$ cat src/rtl/id_ex_pipe_reg.sv
// ID->EX pipeline register: valid/ready handshake with a two-entry skid buffer,
// synchronous flush, zeroed control on bubbles and a saturating stall counter.
module id_ex_pipe_reg #(
  parameter int DATA_W = 32,
  parameter int REG_W  = 5,
  parameter int OPF_W  = 6,
  parameter int CTRL_W = 10,
  parameter int CNT_W  = 16
) (
  input  logic                  clk,
  input  logic                  rst_n,
  input  logic                  flush,
  input  logic                  in_valid,
  output logic                  in_ready,
  input  logic [6*DATA_W-1:0]   in_words,
  input  logic [REG_W-1:0]      in_rt,
  input  logic [REG_W-1:0]      in_rd,
  input  logic [OPF_W-1:0]      in_op,
  input  logic [OPF_W-1:0]      in_funct,
  input  logic [CTRL_W-1:0]     in_ctrl,
  output logic                  out_valid,
  input  logic                  out_ready,
  output logic [6*DATA_W-1:0]   out_words,
  output logic [REG_W-1:0]      out_rt,
  output logic [REG_W-1:0]      out_rd,
  output logic [OPF_W-1:0]      out_op,
  output logic [OPF_W-1:0]      out_funct,
  output logic [CTRL_W-1:0]     out_ctrl,
  output logic [CNT_W-1:0]      stall_cnt
);

  localparam int PAY_W = 6*DATA_W + 2*REG_W + 2*OPF_W;
  localparam logic [CNT_W-1:0] CNT_ONE = {{(CNT_W-1){1'b0}}, 1'b1};

  typedef enum logic [1:0] {EMPTY, ONE, TWO} state_t;

  state_t              r_state;
  state_t              w_nextState;
  logic                r_inReady;
  logic [PAY_W-1:0]    r_mData;
  logic [PAY_W-1:0]    r_sData;
  logic [CTRL_W-1:0]   r_mCtrl;
  logic [CTRL_W-1:0]   r_sCtrl;
  logic [CNT_W-1:0]    r_stallCnt;
  logic [PAY_W-1:0]    w_inData;
  logic                w_accept;
  logic                w_drain;
  logic                w_loadM;
  logic                w_loadS;
  logic                w_moveS;

  assign w_inData = {in_words, in_rt, in_rd, in_op, in_funct};

  always_ff @(posedge clk or negedge rst_n) begin
    if (!rst_n) begin
      r_state <= EMPTY;
    end else begin
      r_state <= w_nextState;
    end
  end

  // Flush overrides every transition and suppresses all loads into M and S.
  always_comb begin
    w_nextState = r_state;
    w_loadM     = 1'b0;
    w_loadS     = 1'b0;
    w_moveS     = 1'b0;
    w_accept    = in_valid & r_inReady & ~flush;
    w_drain     = (r_state != EMPTY) & out_ready;
    case (r_state)
      EMPTY: begin
        if (w_accept) begin
          w_nextState = ONE;
          w_loadM     = 1'b1;
        end
      end
      ONE: begin
        if (w_accept && w_drain) begin
          w_loadM = 1'b1;
        end else if (w_accept) begin
          w_nextState = TWO;
          w_loadS     = 1'b1;
        end else if (w_drain) begin
          w_nextState = EMPTY;
        end
      end
      TWO: begin
        if (w_drain) begin
          w_nextState = ONE;
          w_moveS     = 1'b1;
        end
      end
      default: w_nextState = EMPTY;
    endcase
    if (flush) begin
      w_nextState = EMPTY;
      w_loadM     = 1'b0;
      w_loadS     = 1'b0;
      w_moveS     = 1'b0;
    end
  end

  always_ff @(posedge clk or negedge rst_n) begin
    if (!rst_n) begin
      r_inReady <= 1'b0;
    end else begin
      r_inReady <= (w_nextState != TWO);
    end
  end

  // Data words keep their last value when an entry empties; only control is cleared.
  always_ff @(posedge clk or negedge rst_n) begin
    if (!rst_n) begin
      r_mData <= '0;
      r_mCtrl <= '0;
      r_sData <= '0;
      r_sCtrl <= '0;
    end else begin
      if (w_loadM) begin
        r_mData <= w_inData;
        r_mCtrl <= in_ctrl;
      end else if (w_moveS) begin
        r_mData <= r_sData;
        r_mCtrl <= r_sCtrl;
      end else if (w_nextState == EMPTY) begin
        r_mCtrl <= '0;
      end
      if (w_loadS) begin
        r_sData <= w_inData;
        r_sCtrl <= in_ctrl;
      end else if (w_moveS || flush) begin
        r_sCtrl <= '0;
      end
    end
  end

  always_ff @(posedge clk or negedge rst_n) begin
    if (!rst_n) begin
      r_stallCnt <= '0;
    end else if (out_valid && !out_ready && (r_stallCnt != {CNT_W{1'b1}})) begin
      r_stallCnt <= r_stallCnt + CNT_ONE;
    end
  end

  assign in_ready  = r_inReady;
  assign out_valid = (r_state != EMPTY);
  assign out_ctrl  = out_valid ? r_mCtrl : '0;
  assign {out_words, out_rt, out_rd, out_op, out_funct} = r_mData;
  assign stall_cnt = r_stallCnt;

endmodule

$ cat config.mk
export PLATFORM = asap7
export DESIGN_NAME = id_ex_pipe_reg
export DESIGN_NICKNAME = d
export VERILOG_FILES = /design/src/rtl/id_ex_pipe_reg.sv
export SDC_FILE = /design/constraint.sdc
export NUM_CORES = 1
export LEC_CHECK = 0
export BUFFER_PORTS_ARGS = -buffer_cell BUFx2_ASAP7_75t_R
export CELL_PAD_IN_SITES_DETAIL_PLACEMENT = 0
export CELL_PAD_IN_SITES_GLOBAL_PLACEMENT = 2
export CORE_AREA = 2 2 32.8 33
export CORNER = BC
export CTS_BUF_LIST = BUFx8_ASAP7_75t_R
export DETAILED_ROUTE_END_ITERATION = 8
export DIE_AREA = 0 0 34.8 35
export PLACE_DENSITY_LB_ADDON = 0.1
export SLEW_MARGIN = 0
export SYNTH_ARGS = -nofsm -noshare
export SYNTH_HDL_FRONTEND = slang
export SYNTH_SLANG_ARGS = --single-unit
$ cat constraint.sdc
# times in ps, capacitances in fF
create_clock -name clk -period 230 [get_ports clk]
set_input_delay 0 -clock clk [delete_from_list [all_inputs] [get_ports clk]]
set_output_delay 0 -clock clk [all_outputs]
set_load 1 [all_outputs]
$ cat asap7_excerpts/config.mk
# Excerpt of asap7/config.mk
# The design's config.mk overrides what is set with ?=.
export DONT_USE_CELLS          = *x1p*_ASAP7* *xp*_ASAP7*
export DONT_USE_CELLS          += SDF* ICG*
export IO_PLACER_H             ?= M4
export IO_PLACER_V             ?= M5
export MIN_ROUTING_LAYER       ?= M2
export MIN_CLK_ROUTING_LAYER   ?= M4
export MAX_ROUTING_LAYER       ?= M7
$ cat asap7_excerpts/tech.lef
# Excerpt of asap7/lef/asap7_tech_1x_201209.lef
LAYER M1
  TYPE ROUTING ;
  DIRECTION VERTICAL ;
  PITCH 0.036 ;
  WIDTH 0.018 ;
END M1
LAYER M2
  TYPE ROUTING ;
  DIRECTION HORIZONTAL ;
  WIDTH 0.018 ;
  PITCH 0.045 0.036 ;
END M2
LAYER M3
  TYPE ROUTING ;
  DIRECTION VERTICAL ;
  PITCH 0.036 ;
  WIDTH 0.018 ;
END M3
LAYER M4
  TYPE ROUTING ;
  DIRECTION HORIZONTAL ;
  PITCH 0.048 ;
  WIDTH 0.024 ;
END M4
LAYER M5
  TYPE ROUTING ;
  DIRECTION VERTICAL ;
  PITCH 0.048 ;
  WIDTH 0.024 ;
END M5
LAYER M6
  TYPE ROUTING ;
  DIRECTION HORIZONTAL ;
  PITCH 0.064 ;
  WIDTH 0.032 ;
END M6
LAYER M7
  TYPE ROUTING ;
  DIRECTION VERTICAL ;
  PITCH 0.064 ;
  WIDTH 0.032 ;
  TYPE ROUTING ;
  DIRECTION VERTICAL ;
END M7
# Excerpt of asap7/lef/asap7sc7p5t_28_R_1x_220121a.lef
SITE asap7sc7p5t
  CLASS CORE ;
  SIZE 0.054 BY 0.270 ;
END asap7sc7p5t
$ cat asap7_excerpts/setRC.tcl
# Excerpt of asap7/setRC.tcl
# Resistance in kohm and capacitance in fF, per um of wire. Final timing uses extracted values instead.
set_layer_rc -layer M2 -resistance 4.62311E-02 -capacitance 1.84542E-01
set_layer_rc -layer M3 -resistance 3.63251E-02 -capacitance 1.53955E-01
set_layer_rc -layer M4 -resistance 2.03083E-02 -capacitance 1.89434E-01
set_layer_rc -layer M5 -resistance 1.93005E-02 -capacitance 1.71593E-01
set_layer_rc -layer M6 -resistance 1.18619E-02 -capacitance 1.76146E-01
set_layer_rc -layer M7 -resistance 1.25311E-02 -capacitance 1.47030E-01
set_wire_rc -signal -resistance 3.23151E-02 -capacitance 1.73323E-01
set_wire_rc -clock -resistance 5.13971E-02 -capacitance 1.44549E-01
$ cat asap7_excerpts/cells.lib
/* Excerpt of the cell library that the flow read, with its values unchanged. Cells: for some kinds
   of gate, the type with the most instances after synthesis of the first run. Some cells of the
   worst setup path after synthesis of the first run are included. Delay tables are given for some
   arcs of that path. The other tables are samples, cut to their first index points. Units and
   nominal conditions, the same in each file, are given once. Everything else is left out. */
/* asap7/lib/NLDM/asap7sc7p5t_AO_RVT_FF_nldm_211120.lib.gz */
library (asap7sc7p5t_AO_RVT_FF_nldm_211120) {
  delay_model : table_lookup;
  capacitive_load_unit (1,ff);
  leakage_power_unit : "1pW";
  time_unit : "1ps";
  voltage_unit : "1V";
  nom_temperature : 0;
  nom_voltage : 0.77;
  operating_conditions (PVT_0P77V_0C) {
    process : 1;
    temperature : 0;
    voltage : 0.77;
  }
  cell (AO21x1_ASAP7_75t_R) {
    area : 0.08748;
    leakage_power () {
      value : 82.0151;
    }
    pin (Y) {
      direction : output;
      function : "(A1 * A2) + (B)";
      max_capacitance : 46.08;
    }
    pin (A1) {
      direction : input;
      capacitance : 0.620008;
      rise_capacitance : 0.620008;
      fall_capacitance : 0.611597;
    }
    pin (A2) {
      direction : input;
      capacitance : 0.634173;
      rise_capacitance : 0.634173;
      fall_capacitance : 0.634001;
    }
    pin (B) {
      direction : input;
      capacitance : 0.634463;
      rise_capacitance : 0.626818;
      fall_capacitance : 0.634463;
    }
  }
}
/* asap7/lib/NLDM/asap7sc7p5t_INVBUF_RVT_FF_nldm_220122.lib.gz */
library (asap7sc7p5t_INVBUF_RVT_FF_nldm_211120) {
  lu_table_template (delay_template_7x7_x1) {
    variable_1 : input_net_transition;
    variable_2 : total_output_net_capacitance;
  }
  cell (BUFx3_ASAP7_75t_R) {
    area : 0.08748;
    pin (Y) {
      direction : output;
      function : "A";
      max_capacitance : 92.16;
      timing () {
        related_pin : "A";
        timing_sense : positive_unate;
        timing_type : combinational;
        cell_fall (delay_template_7x7_x1) {
          index_1 ("5, 10, 20, 40, 80, 160, 320");
          index_2 ("1.44, 2.88, 5.76, 11.52, 23.04, 46.08, 92.16");
          values ( \
            "12.1753, 13.7857, 16.5021, 21.2998, 30.376, 48.2728, 83.9723", \
            "13.7892, 15.4008, 18.1104, 22.91, 31.9999, 49.9048, 85.5989", \
            "16.8735, 18.4813, 21.196, 26.0084, 35.091, 52.977, 88.6855", \
            "21.4569, 23.1935, 26.0286, 30.9357, 40.0614, 57.9568, 93.6266", \
            "27.9178, 29.7985, 32.795, 37.8172, 47.0131, 64.9496, 100.498", \
            "36.7644, 38.8452, 42.1467, 47.4446, 56.6964, 74.5096, 110.114", \
            "49.6091, 51.953, 55.6697, 61.3955, 71.0156, 88.8578, 124.479" \
          );
        }
      }
    }
    pin (A) {
      direction : input;
      capacitance : 0.693513;
      rise_capacitance : 0.693366;
      fall_capacitance : 0.693513;
    }
  }
  cell (INVx1_ASAP7_75t_R) {
    area : 0.04374;
    leakage_power () {
      value : 32.6162;
    }
    pin (Y) {
      direction : output;
      function : "!A";
      max_capacitance : 46.08;
    }
    pin (A) {
      direction : input;
      capacitance : 0.683716;
      rise_capacitance : 0.683678;
      fall_capacitance : 0.683716;
    }
  }
}
/* asap7/lib/NLDM/asap7sc7p5t_SIMPLE_RVT_FF_nldm_211120.lib.gz */
library (asap7sc7p5t_SIMPLE_RVT_FF_nldm_250407) {
  lu_table_template (delay_template_7x7) {
    variable_1 : input_net_transition;
    variable_2 : total_output_net_capacitance;
  }
  cell (OR5x1_ASAP7_75t_R) {
    area : 0.11664;
    pin (Y) {
      direction : output;
      function : "(A) + (B) + (C) + (D) + (E)";
      max_capacitance : 46.08;
      timing () {
        related_pin : "B";
        timing_sense : positive_unate;
        timing_type : combinational;
        cell_fall (delay_template_7x7) {
          index_1 ("5, 10, 20, 40, 80, 160, 320");
          index_2 ("0.72, 1.44, 2.88, 5.76, 11.52, 23.04, 46.08");
          values ( \
            "27.619, 30.7983, 35.9428, 44.4365, 59.1657, 86.4458, 139.865", \
            "28.5754, 31.7457, 36.8997, 45.3924, 60.125, 87.4072, 140.828", \
            "30.6456, 33.8186, 38.9584, 47.469, 62.2066, 89.4968, 142.914", \
            "34.6986, 37.9151, 43.0967, 51.6327, 66.4131, 93.7311, 147.138", \
            "40.9411, 44.2135, 49.5397, 58.2588, 73.3213, 100.796, 154.209", \
            "51.028, 54.4637, 59.9284, 68.7626, 83.8118, 111.597, 165.28", \
            "67.393, 71.1619, 77.0051, 86.16, 101.471, 129.184, 182.915" \
          );
        }
      }
    }
    pin (A) {
      direction : input;
      capacitance : 0.56734;
      rise_capacitance : 0.56734;
      fall_capacitance : 0.565436;
    }
    pin (B) {
      direction : input;
      capacitance : 0.522478;
      rise_capacitance : 0.511084;
      fall_capacitance : 0.522478;
    }
    pin (C) {
      direction : input;
      capacitance : 0.520474;
      rise_capacitance : 0.508527;
      fall_capacitance : 0.520474;
    }
    pin (D) {
      direction : input;
      capacitance : 0.52088;
      rise_capacitance : 0.508005;
      fall_capacitance : 0.52088;
    }
    pin (E) {
      direction : input;
      capacitance : 0.561649;
      rise_capacitance : 0.547954;
      fall_capacitance : 0.561649;
    }
  }
}
/* asap7/lib/NLDM/asap7sc7p5t_SEQ_RVT_FF_nldm_220123.lib */
library (asap7sc7p5t_SEQ_RVT_FF_nldm_220123) {
  power_lut_template (passive_power_template_7x1) {
    variable_1 : input_transition_time;
  }
  cell (DFFASRHQNx1_ASAP7_75t_R) {
    area : 0.37908;
    leakage_power () {
      value : 190.671;
    }
    pin (QN) {
      direction : output;
      function : "IQN";
      max_capacitance : 46.08;
    }
    pin (CLK) {
      direction : input;
      capacitance : 0.503152;
      rise_capacitance : 0.503152;
      fall_capacitance : 0.502958;
      internal_power () {
        when : "(!D * !RESETN * !SETN * !QN)";
        rise_power (passive_power_template_7x1) {
          index_1 ("5, 10");
          values ( \
            "0.3345, 0.32966" \
          );
        }
      }
    }
    pin (D) {
      direction : input;
      capacitance : 0.623429;
      rise_capacitance : 0.623429;
      fall_capacitance : 0.620511;
    }
    pin (RESETN) {
      direction : input;
      capacitance : 0.802909;
      rise_capacitance : 0.802909;
      fall_capacitance : 0.800303;
    }
    pin (SETN) {
      direction : input;
      capacitance : 1.16446;
      rise_capacitance : 1.16211;
      fall_capacitance : 1.16446;
    }
    ff (IQN,IQNN) {
      clear : "!SETN";
      clocked_on : "CLK";
      next_state : "!D";
      preset : "!RESETN";
    }
  }
}
== Word-level counts from Yosys, hierarchy flattened ==
Cells that the tools add are included.
Word-level totals
  bits in registers: 467
  bits of input ports: 229
  logic and storage cells: 52
Operators by class
  $add $sub $neg: 1
  equality and inequality tests: 4
  multiplexer cells: 25
  bitwise logic cells: 4
  reductions and logical operators: 11
Operators by type and width (count)
  $mux W214: 2
  $mux W10: 6
  $add A16 B1 Y16 const B: 1
  $ne A16 B16 Y1 const B: 1
  $mux W2: 6
  $mux W1: 9
  $pmux W2 S3: 1
  $reduce_bool A2 Y1: 3
  $logic_not A2 Y1: 2
  $and A1 B1 Y1: 3
  $logic_and A1 B1 Y1: 3
  $reduce_bool A3 Y1: 1
  $eq A2 B1 Y1 const B: 1
  $eq A2 B2 Y1 const B: 1
  $ne A2 B2 Y1 const B: 1
  $pmux W1 S2: 1
  $logic_not A1 Y1: 1
  $logic_or A1 B1 Y1: 1
  $not A1 Y1: 1

== Longest topological paths before layout ==
Gate-level depths: netlist of the first run.
  depth after elaboration: 11
  mapped depth: 9
  depth with buffers taken out: 5

== Worst setup path before layout of the first run ==
OpenSTA, ideal clock, no wires.
  path type: flip-flop to flip-flop
  start: register r_stallCnt[1], in the netlist stall_cnt[1]
  end: register r_stallCnt[2], in the netlist stall_cnt[2]
  setup time: 14.7 ps
  arrival: 217.4 ps
  required time: 215.3 ps
  slack: -2.1 ps
  stages on the path, launching flop included: 8
  path buffers: 2
  clock period less this slack: 232.1 ps
  cell sequence: DFFASRHQNx1 -> OR5x1 -> OR5x1 -> BUFx3 -> OAI21x1 -> BUFx3 -> OR3x1 -> XNOR2x2
Between the ends
  cells in the longest elaborated chain, start to end: 2
Ends and longest elaborated chain
  start: declaration: line 44  | logic [CNT_W-1:0] r_stallCnt;
  start signal: assignment: line 141  | r_stallCnt <= r_stallCnt + CNT_ONE;
  branches (longest 2 deep; another with $add A16 B1 Y16)
Several ways; the timed one is not identified.
A chain may end at the register's enable or synchronous reset.

== Final worst setup path of the first run ==
  start: register r_state[1]
  end: register r_mData[175]
Between the ends
  cells in the longest elaborated chain, start to end: 7
Ends and longest elaborated chain
  start: declaration: line 37  | state_t r_state;
  start signal: assignment: line 58  | r_state <= w_nextState;
  $reduce_bool A2 Y1: line 69  | w_drain = (r_state != EMPTY) & out_ready;
  $and A1 B1 Y1: line 69
  $logic_and A1 B1 Y1: line 78  | if (w_accept && w_drain) begin
  $mux W1: line 78
  $pmux W1 S2: line 70  | case (r_state)
  $mux W1: line 95  | if (flush) begin
  $mux W214 / $reduce_bool A2 Y1 (equally long branches)
  end signal: assignment: line 120  | r_mData <= w_inData;
  end signal: assignment: line 123  | r_mData <= r_sData;
  end: declaration: line 40  | logic [PAY_W-1:0] r_mData;
Parallel ways exist; a longest one is shown, timed or not.

== The excerpt's cells in the synthesized netlist of the first run ==
Instances and area
  DFFASRHQNx1: count 467, total area 177.030 um^2
  INVx1: count 464, total area 20.295 um^2
  AO21x1: count 431, total area 37.704 um^2
  OR5x1: count 4, total area 0.467 um^2
  BUFx3: count 4, total area 0.350 um^2
  other types (19): count 887, total area 83.879 um^2
  all cells: count 2257, total area 319.725 um^2

== Worst setup path after synthesis of the first run, arc by arc ==
OpenSTA, ideal clock, no wires.
Launch
  path type: flip-flop to flip-flop
  clock arrival at the launching flip-flop: 0.0 ps
Arc by arc
  DFFASRHQNx1: timing arc CLK -> QN, transitions rise -> fall, input slew 0.0 ps, output load 4.43 fF, arc delay 50.4 ps, arrival at the output 50.4 ps
  OR5x1: timing arc B -> Y, transitions fall -> fall, input slew 34.2 ps, output load 3.40 fF, arc delay 43.4 ps, arrival at the output 93.8 ps
  OR5x1: timing arc E -> Y, transitions fall -> fall, input slew 25.3 ps, output load 0.69 fF, arc delay 34.3 ps, arrival at the output 128.1 ps
  BUFx3: timing arc A -> Y, transitions fall -> fall, input slew 11.4 ps, output load 5.97 fF, arc delay 18.7 ps, arrival at the output 146.8 ps
  OAI21x1: timing arc A1 -> Y, transitions fall -> rise, input slew 13.1 ps, output load 1.24 fF, arc delay 11.4 ps, arrival at the output 158.2 ps
  BUFx3: timing arc A -> Y, transitions rise -> rise, input slew 14.7 ps, output load 8.05 fF, arc delay 21.1 ps, arrival at the output 179.3 ps
  OR3x1: timing arc C -> Y, transitions rise -> rise, input slew 19.2 ps, output load 1.58 fF, arc delay 17.1 ps, arrival at the output 196.4 ps
  XNOR2x2: timing arc B -> Y, transitions rise -> rise, input slew 12.2 ps, output load 0.62 fF, arc delay 21.0 ps, arrival at the output 217.4 ps
At the end point
  arrival: 217.4 ps
  required time: 215.3 ps
  slack: -2.1 ps

==> reports/results.tsv, run 1 <==
metric	value	unit
dieArea	1218	µm²
layout.area.seq	177.0	µm²
num_vias	30010	
start_kind	flip-flop	
worstSetupPathType	flip-flop to flip-flop	
grt_max_degree	68	
arrival	299	ps
detailed_place_hpwl	6700	µm
num_rows	114	
tritoncts	done	
vias_per_cell	6.191	
yosys_register_bits	467	
tightest_slew	190.6	ps
seq_area_frac_synth	55.37	%
slew_headroom	40.43	%
ant_nets	0	
htree_levels	2	
wl_m4	1081	µm
m3_length	4892	µm
async_flop_share	100.0	%
clkTransAtPathRegs	12	ps
root_buffer	BUFx8	
areaGrowthSynthToFinish	55.35	%
slew_viol_final	0	
min_path_type	primary input to flip-flop	
rsz0062_at_grt	true	
clk_latency	70	ps
fin_nets	4751	
mostFrequentLayoutCell	BUFx2	
layout_common_cells	BUFx2 (1778), INVx1 (488), DFFASRHQNx1 (467), TIEHIx1 (467), AO21x1 (431)	
hold_viol	0	
netlist_area	319.7	µm²
status	finished with violations	
first_iter_violations	628	
grt_pass1_vias	25610	
vdd_drop_max	5622	µV
finClkSkew	4.864	ps
wl_m2	4045	µm
synth-compound-area-share	20.78	%
start_util	33.81	%
synth_flop_cell	DFFASRHQNx1	
synth-xor-area-share	0.5062	%
port_buffers	470	
coreArea	945.7	µm²
gp_congestion	0.5603	
grt.overflow.total	0	
die_width	34.80	µm
post-route-period-util	106.1	%
synthAdderAreaFrac	0	%
maxCapViolations	0	
utilization	52.52	%
power.leakage	0.2502	µW
path_max_fanout	56	
wl_per_cell	2.156	µm
synth_warnings	1	
cts_made_buffers	57	
power_density	18620	nW/µm²
num-fill-cells	5263	
ioPinCount	471	
timing.critical_path.cells	BUFx3 -> OR4x2 -> BUFx6f -> NAND2x2 -> OA211x2 -> AO21x1	
drive_gt1_share	53.32	%
violations	negative setup slack	
drc	0	
dp_slack	5.724	ps
clockBufferDepth	3	
finalSetupViolCount	40	
fmaxAchievable	4098	MHz
netlist_instances	2257	
routed_wl	10450	µm
grt_util_all_layers	9.407	%
crit_path_end_kind	flip-flop	
setup_ws	-14.04	ps
drtPass1Iterations	4	
slowest_delay	42	ps
clock_sinks	467	
grt_pass1_wl	14760	µm
synth_comb_area_leader	compound AO/OA/AOI/OAI gates	
slowest_stage	DFFASRHQNx1	
worstPathRequired	285	ps
fin_crit	244.0	ps
ys_types	24	
multiInputGateArea	112.1	µm²
die_y	35	µm
syn_avg_cell_area	0.1417	µm²
synthSimpleGateAreaFrac	13.48	%
diodes	0	
flip-flops by register name, summed over array words and instances, names as in the netlist:
name	cells
r_mData	214
r_sData	214
stall_cnt	16
r_mCtrl	10
r_sCtrl	10
r_state	2
in_ready	1
final timing paths:
path,to,cells past startpoint,slack [ps],start
worst min register to register,stall_cnt[15]$_DFFE_PN0P_,1,40,stall_cnt[15]$_DFFE_PN0P_
worst min-delay path,r_mData[192]$_DFFE_PN0P_,7,5,in_words[170]
worst max-delay path,r_mData[175]$_DFFE_PN0P_,6,-14,r_state[1]$_DFF_PN0_
min in group asynchronous,r_sData[79]$_DFFE_PN0P_,7,14,rst_n
worst max register to register,r_mData[175]$_DFFE_PN0P_,6,-14,r_state[1]$_DFF_PN0_
max in group asynchronous,r_mData[140]$_DFFE_PN0P_,9,58,rst_n
cells in the mapped netlist (all sizes together) (2+ instances only):
library cell  number  area share, %
XNOR2             10           0.51
OA21               4           0.13
AND3               2          0.055
OR5                4           0.15
AO21             431             12
AND2             219            6.0
OA211            215            7.8
AO221             10           0.46
AO22              10           0.41
OR3                7           0.19
BUF              153            3.5
NOR2              24           0.66
NAND2            217            5.9
DFFASRHQN        467             55
AND4               3          0.096
INV              464            6.3
OAI21              4           0.15
OR4               10           0.33
through the flow:
| stage | area [µm²] | hold slack (ps) | setup TNS (ps) | std cells | total power, µW |
|---|---|---|---|---|---|
| floorplan | 340.2 | -16.90 | -1.669 | 2723 | 5473 |
| global placement | 383.3 | 0.4102 | 0 | 3425 | 6276 |
| detailed placement | 383.3 | 0.3828 | 0 | 3425 | 6293 |
| CTS | 448.4 | -41.22 | 0 | 4233 | 9051 |
| global route | 496.7 | -0.7918 | -648.0 | 4847 | 9594 |
| finish | 496.7 | 4.661 | -140.9 | 4847 | 9249 |
cells by family after synthesis:
| group | count (synthesis) |
|---|---|
| AOI/OAI and AO/OA | 674 |
| other | 1 |
| and+or+nand+nor | 488 |
| buffers and inverters | 617 |
| DFF | 467 |
| xor gates and xnor gates | 10 |
per-layer routing:
layer	share of wire, %	vias up	global-route usage [%]
M1	-	11220	-
M2	39	16630	21.77
M3	47	1781	18.34
M4	10	381	3.716
M5	4.1	0	2.383
M6	0	0	0
M7	0	-	0
power breakdown:
part | internal, µW | switching (µW)
Combinational | 1690 | 1260
Sequential | 3440 | 365
Clock | 1360 | 1130
area by class of cell:
cell class | count | share of cell area, %
Inverter | 464 | 4.086
Clock inverter | 30 | 0.2877
Multi-Input combinational cell | 1172 | 22.56
Tie cell | 467 | 4.113
Clock buffer | 68 | 2.395
Sequential cell | 467 | 35.64
Timing Repair Buffer | 1893 | 29.23
Tap cell | 286 | 1.679
worst max-delay path, delay by kind of cell (launching register included):
| family | cells | cell delay, ps |
|---|---|---|
| simple gates | 2 | 66 |
| buf+inv | 2 | 41 |
| compound gates | 2 | 35 |
| flops | 1 | 42 |
repair_timing:
item	4_1_cts	5_1_grt
hold buffers	709	600
resized for setup	0	47
hold endpoints to repair	859	329
pin swaps	0	7
cloned	0	7
setup buffers	1	7
endpoints found under the setup margin	1	127
Note: power is estimated with default switching activity, not from simulation.
==> run 2: changes to the inputs <==
--- a/config.mk
+++ b/config.mk
@@ -13,7 +13,7 @@
 export CTS_BUF_LIST = BUFx8_ASAP7_75t_R
 export DETAILED_ROUTE_END_ITERATION = 8
 export DIE_AREA = 0 0 34.8 35
-export PLACE_DENSITY_LB_ADDON = 0.1
+export PLACE_DENSITY = 0.86
 export SLEW_MARGIN = 0
 export SYNTH_ARGS = -nofsm -noshare
 export SYNTH_HDL_FRONTEND = slang
==> run 2 against run 1 <==
  * Highest routed layer is now M7
  * The run now ends clean
  * Wire length down 3.4%
  * Sequential power about the same
  * Non-clock buffer count down 15
  * Sequential share of layout area up 0.32 points
  * Die area unchanged
  * Via count up 0.44%
  * Critical endpoint is now r_mData[29]$_DFFE_PN0P_
==> reports/results.tsv, run 2 (synthesis results as in run 1) <==
metric	value	unit	change
slew_headroom	43.42	%	+3.0 points
layout_common_cells	BUFx2 (1776), INVx1 (478), DFFASRHQNx1 (467), TIEHIx1 (467), AO21x1 (431)		
ioPinCount	471		unchanged
worstSetupPathType	flip-flop to flip-flop		
ant_nets	0		unchanged
die_width	34.80	µm	unchanged
arrival	279	ps	-20 ps
drc	0		unchanged
tritoncts	done		
areaGrowthSynthToFinish	53.95	%	
htree_levels	2		unchanged
vias_per_cell	6.246		+0.90%
slowest_delay	52	ps	+10 ps
tightest_slew	181.1	ps	-9.541 ps
power.leakage	0.2405	µW	-3.9%
m3_length	4721	µm	-3.5%
wl_m4	1352	µm	+25%
hold-worst-slack	4.770	ps	+0.1097 ps
wl_m2	3660	µm	-9.5%
path_max_fanout	38		-32%
r2r-start	r_state[1]$_DFF_PN0_		
clock_sinks	467		unchanged
drtPass1Iterations	4		unchanged
num-fill-cells	4631		-12%
timing.critical_path.cells	OR4x2 -> BUFx6f -> BUFx12f -> NAND2x1 -> OA211x2 -> AO21x1		
crit_path_end_kind	flip-flop		
grt_max_degree	74		+8.8%
slowest_stage	DFFASRHQNx1		
fmaxAchievable	4448	MHz	+8.5%
critPathTopFamily	simple AND/OR/NAND/NOR gates		
fin_nets	4734		-0.36%
start_util	33.81	%	unchanged
first_iter_violations	752		+20%
status	completed		
root_buffer	BUFx8		
rr_worst_depth	6		unchanged
port_buffers	470		unchanged
post-route-period-util	97.75	%	-8.4 points
grt_pass1_wl	14110	µm	-4.4%
grt.overflow.total	0		unchanged
hold_viol	0		unchanged
r2r_setup_slack	5	ps	+19 ps
clkTransAtPathRegs	12	ps	about the same
setup.worst_path.end	r_mData[29]$_DFFE_PN0P_		
rr_endpoint	r_mData[29]$_DFFE_PN0P_		
grt_util_all_layers	8.939	%	-0.47 points
finalSetupViolCount	0		-100%
vdd_drop_max	5530	µV	-1.6%
grt_pass1_vias	24240		-5.4%
clk_latency	69	ps	about the same
die_y	35	µm	unchanged
cts_made_buffers	55		-3.5%
utilization	52.04	%	-0.47 points
crit_cells	6		unchanged
maxCapViolations	0		unchanged
clockBufferDepth	3		unchanged
start_kind	flip-flop		
min_path_type	primary input to flip-flop		
num_rows	114		unchanged
detailed_place_hpwl	6428	µm	-4.1%
fin_crit	224.8	ps	-19.21 ps
gp_congestion	0.5574		-0.52%
routed_wl	10100	µm	-3.4%
wl_per_cell	2.093	µm	-2.9%
worstPathRequired	284	ps	about the same
mostFrequentLayoutCell	BUFx2		
diodes	0		unchanged
rsz0062_at_grt	false		
worstSetupStartpoint	r_state[1]$_DFF_PN0_		
power_density	18840	nW/µm²	+1.2%
dieArea	1218	µm²	unchanged
drive_gt1_share	53.10	%	-0.23 points
slew_viol_final	0		unchanged
coreArea	945.7	µm²	unchanged
path_buf_inv	2		unchanged
num_vias	30140		+0.44%
finClkSkew	3.946	ps	-0.9183 ps
[run 2: changes by cell type in the layout (fill, tap and decap cells not counted), moves of 3 or more]
cell | before | now
BUFx4f | 6 | 1
INVx3 | 0 | 4
NAND2x2 | 12 | 1
NAND2x1 | 205 | 216
BUFx16f | 3 | 0
BUFx12f | 11 | 1
BUFx6f | 37 | 43
BUFx8 | 69 | 72
INVx1 | 488 | 478
[run 2: worst reg2reg max path, stage delays in order (launching register included)]
cell and delay, ps:
DFFASRHQNx1 52, OR4x2 39, BUFx6f 22, BUFx12f 25
NAND2x1 39, OA211x2 21, AO21x1 12
[run 2: power by group]
part	switching [µW]	total (µW)	internal (µW)
Clock	1130	2520	1390
Sequential	362	3800	3440
Combinational	1260	2950	1690
[run 2: repair_timing]
action	CTS	global route
hold buffers	704	604
setup buffers	1	1
pin swaps	1	1
setup endpoints to repair	1	41
hold endpoints to repair	779	335
gates cloned	0	0
[run 2: how the worst min path moves through the flow]
| stage | start | slack (ps) | cells past startpoint | end |
|---|---|---|---|---|
| global route | in_words[181] | -0.4 | 7 | r_mData[203]$_DFFE_PN0P_ |
| global placement | rst_n | 13 | 1 | r_sData[9]$_DFFE_PN0P_ |
| detailed placement | rst_n | 13 | 1 | r_sData[9]$_DFFE_PN0P_ |
| finish | in_words[41] | 5 | 7 | r_mData[63]$_DFFE_PN0P_ |
| floorplan | rst_n | -17 | 0 | in_ready$_DFF_PN0_ |
| CTS | in_words[187] | -42 | 4 | r_mData[209]$_DFFE_PN0P_ |
[run 2: layout make-up]
cell class / instances / area, µm² / area share [%]
repair buffers: 1878 / 141.3 / 28.70
flip-flops and latches: 467 / 177.0 / 35.97
clock buffers: 70 / 12.25 / 2.488
clock inverters: 21 / 1.079 / 0.2192
well taps: 286 / 8.340 / 1.694
multi-input cells: 1172 / 111.5 / 22.65
inverters: 464 / 20.30 / 4.123
tie cells: 467 / 20.43 / 4.150
[run 2: layer usage]
metal  GRT usage (%)  share of wire [%]  up-vias
M1                 -                  -    11180
M2             21.34                 36    16310
M3             16.82                 47     2296
M4             3.977                 13      344
M5             1.907                3.6        4
M6                 0              0.020        2
M7                 0              0.020        -
[run 2: through the flow]
stage               instance area [µm²]  instances  TNS (ps)  total power [µW]  setup slack [ps]
floorplan                         340.2       2723    -1.669              5473            -1.669
global placement                  383.0       3424         0              6265             4.203
detailed placement                383.0       3424         0              6273             2.446
CTS                               447.9       4220         0              9051             3.735
global route                      492.2       4825         0              9590             1.452
finish                            492.2       4825         0              9272             5.174
==> run 3: changes to the inputs <==
--- a/config.mk
+++ b/config.mk
@@ -14,6 +14,7 @@
 export DETAILED_ROUTE_END_ITERATION = 8
 export DIE_AREA = 0 0 34.8 35
 export PLACE_DENSITY = 0.86
+export REMOVE_ABC_BUFFERS = 1
 export SLEW_MARGIN = 0
 export SYNTH_ARGS = -nofsm -noshare
 export SYNTH_HDL_FRONTEND = slang
==> run 3 against run 2 <==
  * The run now ends with negative setup slack unresolved
  * Cell count is 0.29% lower
  * Clock power is 2% lower
  * Utilization is 0.11 points lower
  * Maximum frequency is 3.8% lower
  * Sequential share of layout area is 0.074 points higher
  * Critical endpoint is now r_mData[53]$_DFFE_PN0P_
==> reports/results.tsv, run 3 (synthesis results as in run 1) <==
metric	value	unit	change
status	finished with violations		
violations	negative setup slack		
grt_pass1_vias	24860		+2.5%
hold_end	r_state[0]$_DFF_PN0_		
slew_viol_final	0		unchanged
root_buffer	BUFx8		
die_width	34.80	µm	unchanged
grt_pass1_wl	13980	µm	-0.90%
min_path_cells	6		-1
hp-start	out_ready		
clkTransAtPathRegs	12	ps	about the same
ant_nets	0		unchanged
post-route-period-util	101.6	%	+3.9 points
r2r-start	r_state[1]$_DFF_PN0_		
place_inst	3427		+0.088%
setup_ws	-3.771	ps	-8.945 ps
worstSetupPathType	flip-flop to flip-flop		
die_y	35	µm	unchanged
clk_latency	70	ps	about the same
hold_viol	0		unchanged
clock_sinks	467		unchanged
vdd_drop_max	5345	µV	-3.4%
layout.cells.non_filler	4811		-0.29%
path_max_fanout	31		-18%
routed_wl	9829	µm	-2.7%
worstPathRequired	283	ps	about the same
port_buffers	470		unchanged
clockBufferDepth	3		unchanged
slew_headroom	50.39	%	+7.0 points
cts_made_buffers	55		unchanged
start_util	33.81	%	unchanged
vias_per_cell	6.205		-0.66%
utilization	51.94	%	-0.11 points
coreArea	945.7	µm²	unchanged
drtPass1Iterations	5		+1
wl_m4	1235	µm	-8.7%
areaGrowthSynthToFinish	53.63	%	
fin_nets	4717		-0.36%
m3_length	4629	µm	-1.9%
min_path_type	primary input to flip-flop		
wl_m2	3551	µm	-3.0%
fmaxAchievable	4278	MHz	-3.8%
tightest_slew	158.8	ps	-22.31 ps
dieArea	1218	µm²	unchanged
rr_endpoint	r_mData[53]$_DFFE_PN0P_		
finalInstanceArea	491.2	µm²	-0.20%
layout_common_cells	BUFx2 (1757), INVx1 (485), DFFASRHQNx1 (467), TIEHIx1 (467), AO21x1 (431)		
htree_levels	2		unchanged
mostFrequentLayoutCell	BUFx2		
rsz0062_at_grt	true		
fin_tns_setup	-60.23	ps	-60.23 ps
wl_per_cell	2.043	µm	-2.4%
first_iter_violations	607		-19%
drc	0		unchanged
start_kind	flip-flop		
finalSetupViolCount	43		+43
maxCapViolations	0		unchanged
arrival	287	ps	+8 ps
power.leakage	0.2414	µW	+0.37%
grt_util_all_layers	8.780	%	-0.16 points
gp_congestion	0.5621		+0.84%
grt.overflow.total	0		unchanged
crit_path_end_kind	flip-flop		
r2r_setup_slack	-4	ps	-9 ps
drive_gt1_share	52.80	%	-0.30 points
rr_worst_depth	7		+1
num_rows	114		unchanged
diodes	0		unchanged
place_area	383.5	µm²	+0.13%
tritoncts	done		
num_vias	29850		-0.95%
total_power	9190	µW	-0.89%
detailed_place_hpwl	6232	µm	-3.1%
grt_max_degree	65		-12%
ioPinCount	471		unchanged
power_density	18710	nW/µm²	-0.69%
fin_crit	233.8	ps	+8.945 ps
finClkSkew	4.987	ps	+1.041 ps
## run 3: changes by cell type in the layout (fill, tap and decap cells not counted), moves of 2 or more
| cell | previous run | this run |
|---|---|---|
| BUFx6f | 43 | 38 |
| BUFx4f | 1 | 3 |
| BUFx10 | 0 | 2 |
| BUFx8 | 72 | 69 |
| INVx1 | 478 | 485 |
| BUFx2 | 1776 | 1757 |
## run 3: final cells by class
class                      count  area (µm²)
clock buffer                  67       11.72
clock inverter                27       1.341
fill                        4564       454.5
inverter                     464       20.30
multi-input combinational   1172       111.5
sequential                   467       177.0
tap                          286       8.340
tie                          467       20.43
timing repair buffer        1861       140.6
## run 3: per-layer routing
layer,up-vias,global-route usage (%),part of all wire [%]
M7,-,0,0
M6,0,0,0
M5,0,2.232,4.2
M4,365,3.710,13
M3,2064,16.70,47
M2,16280,20.59,36
M1,11150,-,-
## run 3: what timing repair did
item                                    CTS  global route
endpoints found under the setup margin   45           159
hold endpoints to repair                846           331
setup buffers                             1             0
hold buffers                            708           581
pin swaps                                 0             3
## run 3: stage by stage
step,setup WS (ps),hold slack (ps)
2_1_floorplan,-964.5,-16.90
3_3_place_gp,2.208,9.857
3_5_place_dp,-0.5055,9.369
4_1_cts,1.591,-39.51
5_1_grt,-9.931,-0.5738
6_report,-3.771,4.501
## run 3: worst max path at each step
stage / startpoint / endpoint / slack [ps] / cells past startpoint
2_1_floorplan: r_state[0]$_DFF_PN0_ / r_sCtrl[0]$_DFFE_PN0P_ / -965 / 4
3_3_place_gp: r_state[1]$_DFF_PN0_ / r_mData[79]$_DFFE_PN0P_ / 2 / 7
3_5_place_dp: r_state[1]$_DFF_PN0_ / r_mData[139]$_DFFE_PN0P_ / -0.5 / 7
4_1_cts: r_state[1]$_DFF_PN0_ / r_mData[105]$_DFFE_PN0P_ / 2 / 7
5_1_grt: in_ready$_DFF_PN0_ / r_mData[9]$_DFFE_PN0P_ / -10 / 7
6_report: r_state[1]$_DFF_PN0_ / r_mData[53]$_DFFE_PN0P_ / -4 / 7
## run 3: where the power goes
group	leakage [µW]	internal, µW	switching [µW]
clock network	0.0108	1340	1120
logic	0.178	1680	1250
registers	0.0528	3440	362
total	0.241	6460	2730
## run 3: worst max-delay path, stage by stage, from the launching register on
cell and delay, ps:
DFFASRHQNx1 51, BUFx6f 19, OR4x2 31, BUFx6f 16, BUFx12f 25, NAND2x1 14, OA211x2 21, AO21x1 12
